--- config.mk ---
export PLATFORM = asap7
export DESIGN_NAME = mat_square_seq
export DESIGN_NICKNAME = d
export VERILOG_FILES = /design/src/rtl/mat_square_seq.sv
export SDC_FILE = /design/constraint.sdc
export NUM_CORES = 2
export LEC_CHECK = 0
export BUFFER_PORTS_ARGS = -buffer_cell BUFx2_ASAP7_75t_R
export CAP_MARGIN = 10
export CORE_MARGIN = 0.75
export CORE_UTILIZATION = 50
export CORNER = BC
export CTS_CLUSTER_SIZE = 28
export DETAILED_ROUTE_END_ITERATION = 12
export PLACE_DENSITY = 0.8
export RECOVER_POWER = 25
export SKIP_CTS_REPAIR_TIMING = 1
export SLEW_MARGIN = 20
export SYNTH_ARGS = -nofsm -noshare
export SYNTH_HDL_FRONTEND = slang
export SYNTH_SLANG_ARGS = --single-unit
--- constraint.sdc ---
# times in ps, capacitances in fF
create_clock -name iclk -period 2010 [get_ports iclk]
set_clock_uncertainty 10 [all_clocks]
set_input_delay 0 -clock iclk [delete_from_list [all_inputs] [get_ports iclk]]
set_output_delay 0 -clock iclk [all_outputs]
set_load 0.5 [all_outputs]
--- src/rtl/mat_square_seq.sv ---
// Sequential fixed-point A*A: one signed 33x33 multiplier and a 68-bit accumulator
// walk 27 MAC steps (3 per element) and write each element with optional saturation.
module mat_square_seq #(
  parameter int FRAC_BITS = 6,
  parameter bit SATURATE  = 1
) (
  input  logic               iclk,
  input  logic               ireset,
  input  logic               i_en,
  input  logic               i_start,
  input  logic signed [32:0] i_mat00, i_mat01, i_mat02,
  input  logic signed [32:0] i_mat10, i_mat11, i_mat12,
  input  logic signed [32:0] i_mat20, i_mat21, i_mat22,
  output logic signed [32:0] o_mat00, o_mat01, o_mat02,
  output logic signed [32:0] o_mat10, o_mat11, o_mat12,
  output logic signed [32:0] o_mat20, o_mat21, o_mat22,
  output logic               o_busy,
  output logic               o_Dval
);
  typedef enum logic [1:0] {IDLE, MAC, DONE} state_t;

  localparam logic signed [67:0] MAXV = 68'sd4294967295;
  localparam logic signed [67:0] MINV = -68'sd4294967296;

  state_t state, state_nxt;
  logic [2:0][2:0][32:0] a, res;
  logic [1:0]            i, j, k;
  logic signed [67:0]    acc, sum, shifted;
  logic signed [65:0]    prod;
  logic [32:0]           res_val;
  logic                  last;

  assign prod    = $signed(a[i][k]) * $signed(a[k][j]);
  assign sum     = acc + prod;
  assign shifted = sum >>> FRAC_BITS;
  assign last    = (i == 2'd2) && (j == 2'd2) && (k == 2'd2);

  always_comb begin
    res_val = shifted[32:0];
    if (SATURATE) begin
      if (shifted > MAXV)      res_val = MAXV[32:0];
      else if (shifted < MINV) res_val = MINV[32:0];
    end
  end

  always_comb begin
    state_nxt = state;
    if (i_en) begin
      case (state)
        IDLE, DONE: if (i_start) state_nxt = MAC;
        MAC:        if (last)    state_nxt = DONE;
        default:                 state_nxt = IDLE;
      endcase
    end
  end

  always_ff @(posedge iclk or negedge ireset) begin
    if (!ireset) state <= IDLE;
    else         state <= state_nxt;
  end

  always_ff @(posedge iclk or negedge ireset) begin
    if (!ireset) begin
      a      <= '0;
      res    <= '0;
      acc    <= '0;
      i      <= '0;
      j      <= '0;
      k      <= '0;
      o_busy <= 1'b0;
      o_Dval <= 1'b0;
    end else if (i_en) begin
      case (state)
        IDLE, DONE: if (i_start) begin
          a[0][0] <= i_mat00; a[0][1] <= i_mat01; a[0][2] <= i_mat02;
          a[1][0] <= i_mat10; a[1][1] <= i_mat11; a[1][2] <= i_mat12;
          a[2][0] <= i_mat20; a[2][1] <= i_mat21; a[2][2] <= i_mat22;
          acc    <= '0;
          i      <= '0;
          j      <= '0;
          k      <= '0;
          o_busy <= 1'b1;
          o_Dval <= 1'b0;
        end
        MAC: if (k == 2'd2) begin
          // third product of the dot product goes straight to the result
          res[i][j] <= res_val;
          acc       <= '0;
          k         <= '0;
          if (j == 2'd2) begin
            j <= '0;
            i <= (i == 2'd2) ? 2'd0 : i + 2'd1;
          end else begin
            j <= j + 2'd1;
          end
          if (last) begin
            o_busy <= 1'b0;
            o_Dval <= 1'b1;
          end
        end else begin
          acc <= sum;
          k   <= k + 2'd1;
        end
        default: ;
      endcase
    end
  end

  assign o_mat00 = res[0][0]; assign o_mat01 = res[0][1]; assign o_mat02 = res[0][2];
  assign o_mat10 = res[1][0]; assign o_mat11 = res[1][1]; assign o_mat12 = res[1][2];
  assign o_mat20 = res[2][0]; assign o_mat21 = res[2][1]; assign o_mat22 = res[2][2];
endmodule

# Word level (Yosys, flattened, before mapping)
# Cells that the tools add are included.
op_classes:
  reduce_logical: 14
  muxes: 39
  n_mul: 1
  n_eq_ne: 9
  order_cmp: 7
  add_sub_neg: 4
op_table:
  columns: ["op", "count"]
  rows:
  - ["$bmux W99 S2", 2]
  - ["$bwmux W297", 1]
  - ["$mux W99", 3]
  - ["$demux W99 S2", 1]
  - ["$mux W33", 5]
  - ["$mux W68", 2]
  - ["$pmux W68 S2", 1]
  - ["$bmux W33 S2", 2]
  - ["$add A68 B66 Y68", 1]
  - ["$demux W33 S2", 1]
  - ["$mul A33 B33 Y66", 1]
  - ["$gt A62 B33 Y1 const B", 1]
  - ["$lt A62 B33 Y1 const B", 1]
  - ["$mux W2", 9]
  - ["$pmux W2 S2", 4]
  - ["$reduce_and A3 Y1", 4]
  - ["$reduce_and A5 Y1", 2]
  - ["$lt A2 B3 Y1 const B", 3]
  - ["$eq A2 B2 Y1 const B", 4]
  - ["$ne A2 B2 Y1 const B", 4]
  - ["$add A2 B1 Y2 const B", 3]
  - ["$mux W1", 6]
  - ["$ge A2 B1 Y1 const B", 2]
  - ["$logic_and A1 B1 Y1", 4]
  - ["other kinds (6)", 7]
totals:
  elab_cells: 99
  reg_bits: 672

# Depth between registers and ports, before layout
depth:
  depth_word: 10
  depth_mapped: 54
  mapped_depth_nobuf: 40

# Least setup slack after synthesis
# No wires, ideal clock.
synth_path:
  kind: "register -> register"
  startpoint: "register k[1]"
  endpoint: "register res (netlist bit o_mat00[22])"
  period_less_slack_ps: 1291.4
  path_stages_with_launch: 50
  setup_ps: 7.9
  arrival_time_ps: 1273.5
  t_required_ps: 1992.1
  setup_slack_ps: 718.6
  path_cell_list: "DFFASRHQNx1 -> BUFx6f -> INVx3 -> NAND2x1 -> BUFx3 -> BUFx2 -> BUFx2 -> BUFx2 -> BUFx2 -> BUFx2 -> BUFx2 -> OR2x2 -> BUFx2 -> BUFx2 -> OA222x2 -> OA21x2 -> OAI21x1 -> BUFx2 -> [... 14 more ...] -> NOR3x1 -> OR4x1 -> AO211x2 -> AO221x1 -> OA211x2 -> AO21x1 -> AO21x1 -> AND2x2 -> OA21x2 -> XOR2x2 -> AND5x1 -> AND5x1 -> AND4x1 -> BUFx6f -> OA21x2 -> BUFx6f -> BUFx12f -> AOI22x1"
synth_between:
  elab_chain_len: 10
  word_cells_on_any_way: 15
  cone_classes: "1 x add/sub; 1 x mul; 2 x order compare; 1 x eq/ne; 9 x mux; 1 x reduce/logical"
synth_rtl:
  columns: ["item", "line_no", "text"]
  rows:
  - ["start, declared", "27", "logic [1:0] i, j, k;"]
  - ["start signal, assigned", "102", "k <= k + 2'd1;"]
  - ["$bmux W99 S2", "33", "assign prod = $signed(a[i][k]) * $signed(a[k][j]);"]
  - ["$mux W99 (not written as such)", "33", null]
  - ["$bmux W33 S2", "33", null]
  - ["$mux W33 (not written as such)", "33", null]
  - ["$mul A33 B33 Y66", "33", null]
  - ["$add A68 B66 Y68", "34", "assign sum = acc + prod;"]
  - ["$lt A62 B33 Y1", "42", "else if (shifted < MINV) res_val = MINV[32:0];"]
  - ["$mux W33", "42", null]
  - ["$mux W33", "41", "if (shifted > MAXV) res_val = MAXV[32:0];"]
  - ["$bwmux W297", "87", "res[i][j] <= res_val;"]
  - ["end signal, assigned by index", "87", null]
  - ["end, declared", "26", "logic [2:0][2:0][32:0] a, res;"]
# Parallel ways exist; a longest one is shown, timed or not. The select of a mux whose other input is x is not followed.
# A chain may end at the register's enable or synchronous reset.

# Worst setup path in the final report
layout_path:
  startpoint: "register k[1]"
  endpoint: "register res (netlist bit o_mat02[0])"
# Same word-level chain as after synthesis.

==> results.json <==
{
  "gp_congestion": 0.640,
  "hold_viol_final": 0,
  "drv_cap": 1,
  "max_freq_mhz": 620,
  "start_util_pct": 50.2,
  "crit_fanout": 48,
  "setup.worst_path.class": "register to register",
  "synthSimpleGateAreaFrac_pct": 18.0,
  "synthXorXnorAreaFrac_pct": 6.73,
  "grt_usage_pct": 14.7,
  "rrSetupSlack_ps": 396,
  "relSlewSlack_pct": -23.0,
  "r2r_start": "k[1]$_DFFE_PN0P_",
  "drt_first_pass_iters": 7,
  "clock_latency_ps": 84,
  "post-route-util_pct": 59.9,
  "clkSinkCount": 672,
  "end_kind": "register",
  "reg2regPathDepth": 36,
  "grt_max_degree": 145,
  "worst_hold_path.endpoint": "a[133]$_DFFE_PN0P_",
  "layout.cells.non_filler": 12300,
  "setup_ws_ps": 396,
  "core_area_sq_mm": 0.00219,
  "worst_path_most_repeated_cell": "FAx1",
  "startpoint_type": "register",
  "finalSetupTns_ps": 0,
  "synth_compound_area_share_pct": 15.0,
  "multi_input_area_sq_um": 691,
  "tightest_slew_ps": 394,
  "routed_wl_mm": 38.1,
  "via_per_inst": 8.02,
  "max_stage_delay_ps": 104,
  "rsz0062_at_grt": "no",
  "routed-via-count": 98600,
  "grt_pass1_vias": 76900,
  "placed_cells_incl_taps": 10300,
  "area_delta_synth_final_pct": 19.4,
  "arrival_ps": 1661,
  "regArea_sq_um": 255,
  "cts_made_buffers": 35,
  "synthAdderAreaFrac_pct": 23.1,
  "rows": 173,
  "timing.final.crit_share_pct": 80.3,
  "hold_start": "i_mat11[1]",
  "cts_buffer_depth": 3,
  "yosys_warnings": 1,
  "h-tree-depth": 2,
  "drv_slew": 100,
  "async_flop_share_pct": 100,
  "hold-path-cell-count": 8,
  "drive_gt1_share_pct": 40.8,
  "synthFlopType": "DFFASRHQNx1",
  "violations": "max-capacitance violations, max-slew violations",
  "ant_nets": 0,
  "slowest_stage": "FAx1",
  "overflow": 0,
  "period_needed_ps": 1614,
  "pre_cts_ws_ps": 434,
  "antenna_cells": 0,
  "io_buffers": 599,
  "ys_ff_latch": 672,
  "synth_comb_area_leader": "adder cells",
  "synth_seq_area_share_pct": 23.2,
  "die_h_microns": 48.4,
  "setup_viol": 0,
  "wl_per_cell_microns": 3.09,
  "io_pins": 600,
  "path_clk_slew_ps": 18,
  "grt_pass1_wl_mm": 43.5,
  "min_path_type": "input port to register",
  "num-fill-cells": 8436,
  "synthCells": 9027,
  "drtIter0Drc": 3371,
  "drcViolationCount": 0,
  "cts_tree": "done",
  "dieWidth_microns": 48.4,
  "synth_area_per_cell_sq_um": 0.122,
  "status": "complete, but fails checks",
  "synth_area_sq_mm": 0.00110,
  "cts-root-buf": "BUFx16f",
  "synthDistinctLibCells": 51,
  "crit_required_ps": 2057,
  "die-area_sq_mm": 0.00234,
  "place.detailed.hpwl_mm": 22.2,
  "nets": 13300,
  "r2r_end": "o_mat02[0]$_DFFE_PN0P_"
}
## sequential cells by signal, indices dropped and copies added, names as in the netlist
name,flops
a,297
acc,68
i,2
j,2
k,2
o_Dval,1
o_busy,1
o_mat00,33
o_mat01,33
o_mat02,33
o_mat10,33
o_mat11,33
o_mat12,33
o_mat20,33
o_mat21,33
o_mat22,33
state,2
## cell usage after synthesis (8+ instances only)
cell,instances,area [sq um]
AND2x2,1009,88.3
BUFx3,16,1.40
AOI21x1,14,1.63
BUFx6f,18,2.62
MAJx2,137,18.0
OR2x2,89,7.79
OAI22x1,46,6.71
AO21x1,491,43.0
DFFASRHQNx1,672,255
AO211x2,8,1.87
AO32x1,46,5.37
XOR2x2,181,29.0
OA211x2,121,14.1
BUFx12f,27,7.09
AOI22x1,289,42.1
OR3x1,84,7.35
NAND2x1,508,44.4
AND4x1,22,2.25
AO22x1,18,2.36
XNOR2x2,274,43.9
AO221x1,9,1.31
OA21x2,155,15.8
INVx1,2409,105
BUFx2,490,35.7
NAND2x2,31,4.52
AO33x2,10,1.46
OA222x2,47,8.22
OA22x2,31,4.52
NOR2x1,371,32.5
AND3x1,59,5.16
FAx1,1154,236
OR4x1,26,2.65
OAI21x1,111,12.9
## cells in the final DEF (no fill, tap or decap), drive strengths merged, types with 9 or more instances in the layout
| master | count |
|---|---|
| OAI22 | 46 |
| XNOR2 | 278 |
| OA22 | 31 |
| AO221 | 9 |
| AND4 | 23 |
| INV | 2420 |
| AO32 | 46 |
| OR3 | 84 |
| AND2 | 1009 |
| OAI21 | 111 |
| OA211 | 121 |
| AO33 | 10 |
| AOI21 | 14 |
| AO21 | 492 |
| MAJ | 137 |
| AND3 | 61 |
| TIEHI | 672 |
| OR4 | 26 |
| NOR2 | 371 |
| OR2 | 89 |
| NAND2 | 539 |
| XOR2 | 182 |
| FA | 1154 |
| BUF | 2708 |
| AOI22 | 289 |
| DFFASRHQN | 672 |
| AO22 | 19 |
| OA222 | 47 |
| OA21 | 155 |
## kinds of logic after synthesis
| family | Yosys count |
|---|---|
| adders and majority gates | 1291 |
| and+or+nand+nor | 2223 |
| DFF | 672 |
| AOI/OAI and AO/OA | 1415 |
| xor gates and xnor gates | 460 |
| buffers and inverters | 2965 |
| other | 1 |
## worst max-delay path by stage
stage                                    to  slack (ps)        startpoint  depth (start not counted)
finish               o_mat02[0]$_DFFE_PN0P_         396  k[1]$_DFFE_PN0P_                         36
global placement     o_mat12[0]$_DFFE_PN0P_         461  k[0]$_DFFE_PN0P_                         41
detailed placement   o_mat02[0]$_DFFE_PN0P_         434  k[0]$_DFFE_PN0P_                         36
floorplan           o_mat00[22]$_DFFE_PN0P_         719  k[1]$_DFFE_PN0P_                         49
global route         o_mat11[0]$_DFFE_PN0P_         394  k[1]$_DFFE_PN0P_                         35
CTS                  o_mat21[1]$_DFFE_PN0P_         428  k[0]$_DFFE_PN0P_                         36
## through the flow
step / hold slack [ps] / cell area, sq um
finish: 1.67 / 1310
global route: -0.353 / 1310
CTS: -94.0 / 1160
detailed placement: -0.592 / 1140
global placement: 1.60 / 1140
floorplan: -26.9 / 1130
## layer usage
layer | share of wire [%] | routed length (microns) | up-vias | GRT usage (%)
M1 | - | - | 29500 | -
M2 | 22 | 8220 | 51200 | 32.6
M3 | 49 | 18600 | 14100 | 31.3
M4 | 18 | 6810 | 3355 | 4.48
M5 | 10 | 3800 | 331 | 3.56
M6 | 0.57 | 216 | 139 | 0.00265
M7 | 1.1 | 409 | - | 0.217
## critical path, delay by kind of cell, from the launching register on
kind	cells	cell delay [ps]
compound gates	10	282
xor+xnor	2	57
fa+ha+maj	5	346
buf+inv	6	222
flops	1	59
simple gates	13	454
## final cells by class
type                       count  area share (%)
multi-input combinational   5389            52.7
timing repair buffer        2660            15.1
inverter                    2413            8.06
sequential                   672            19.4
clock inverter                15           0.268
clock buffer                  48            1.28
tap                          433           0.963
tie                          672            2.24
Power is left out: the tool's default activity adds up to more than one toggle a clock period on the data nets, which glitch-free logic cannot reach.
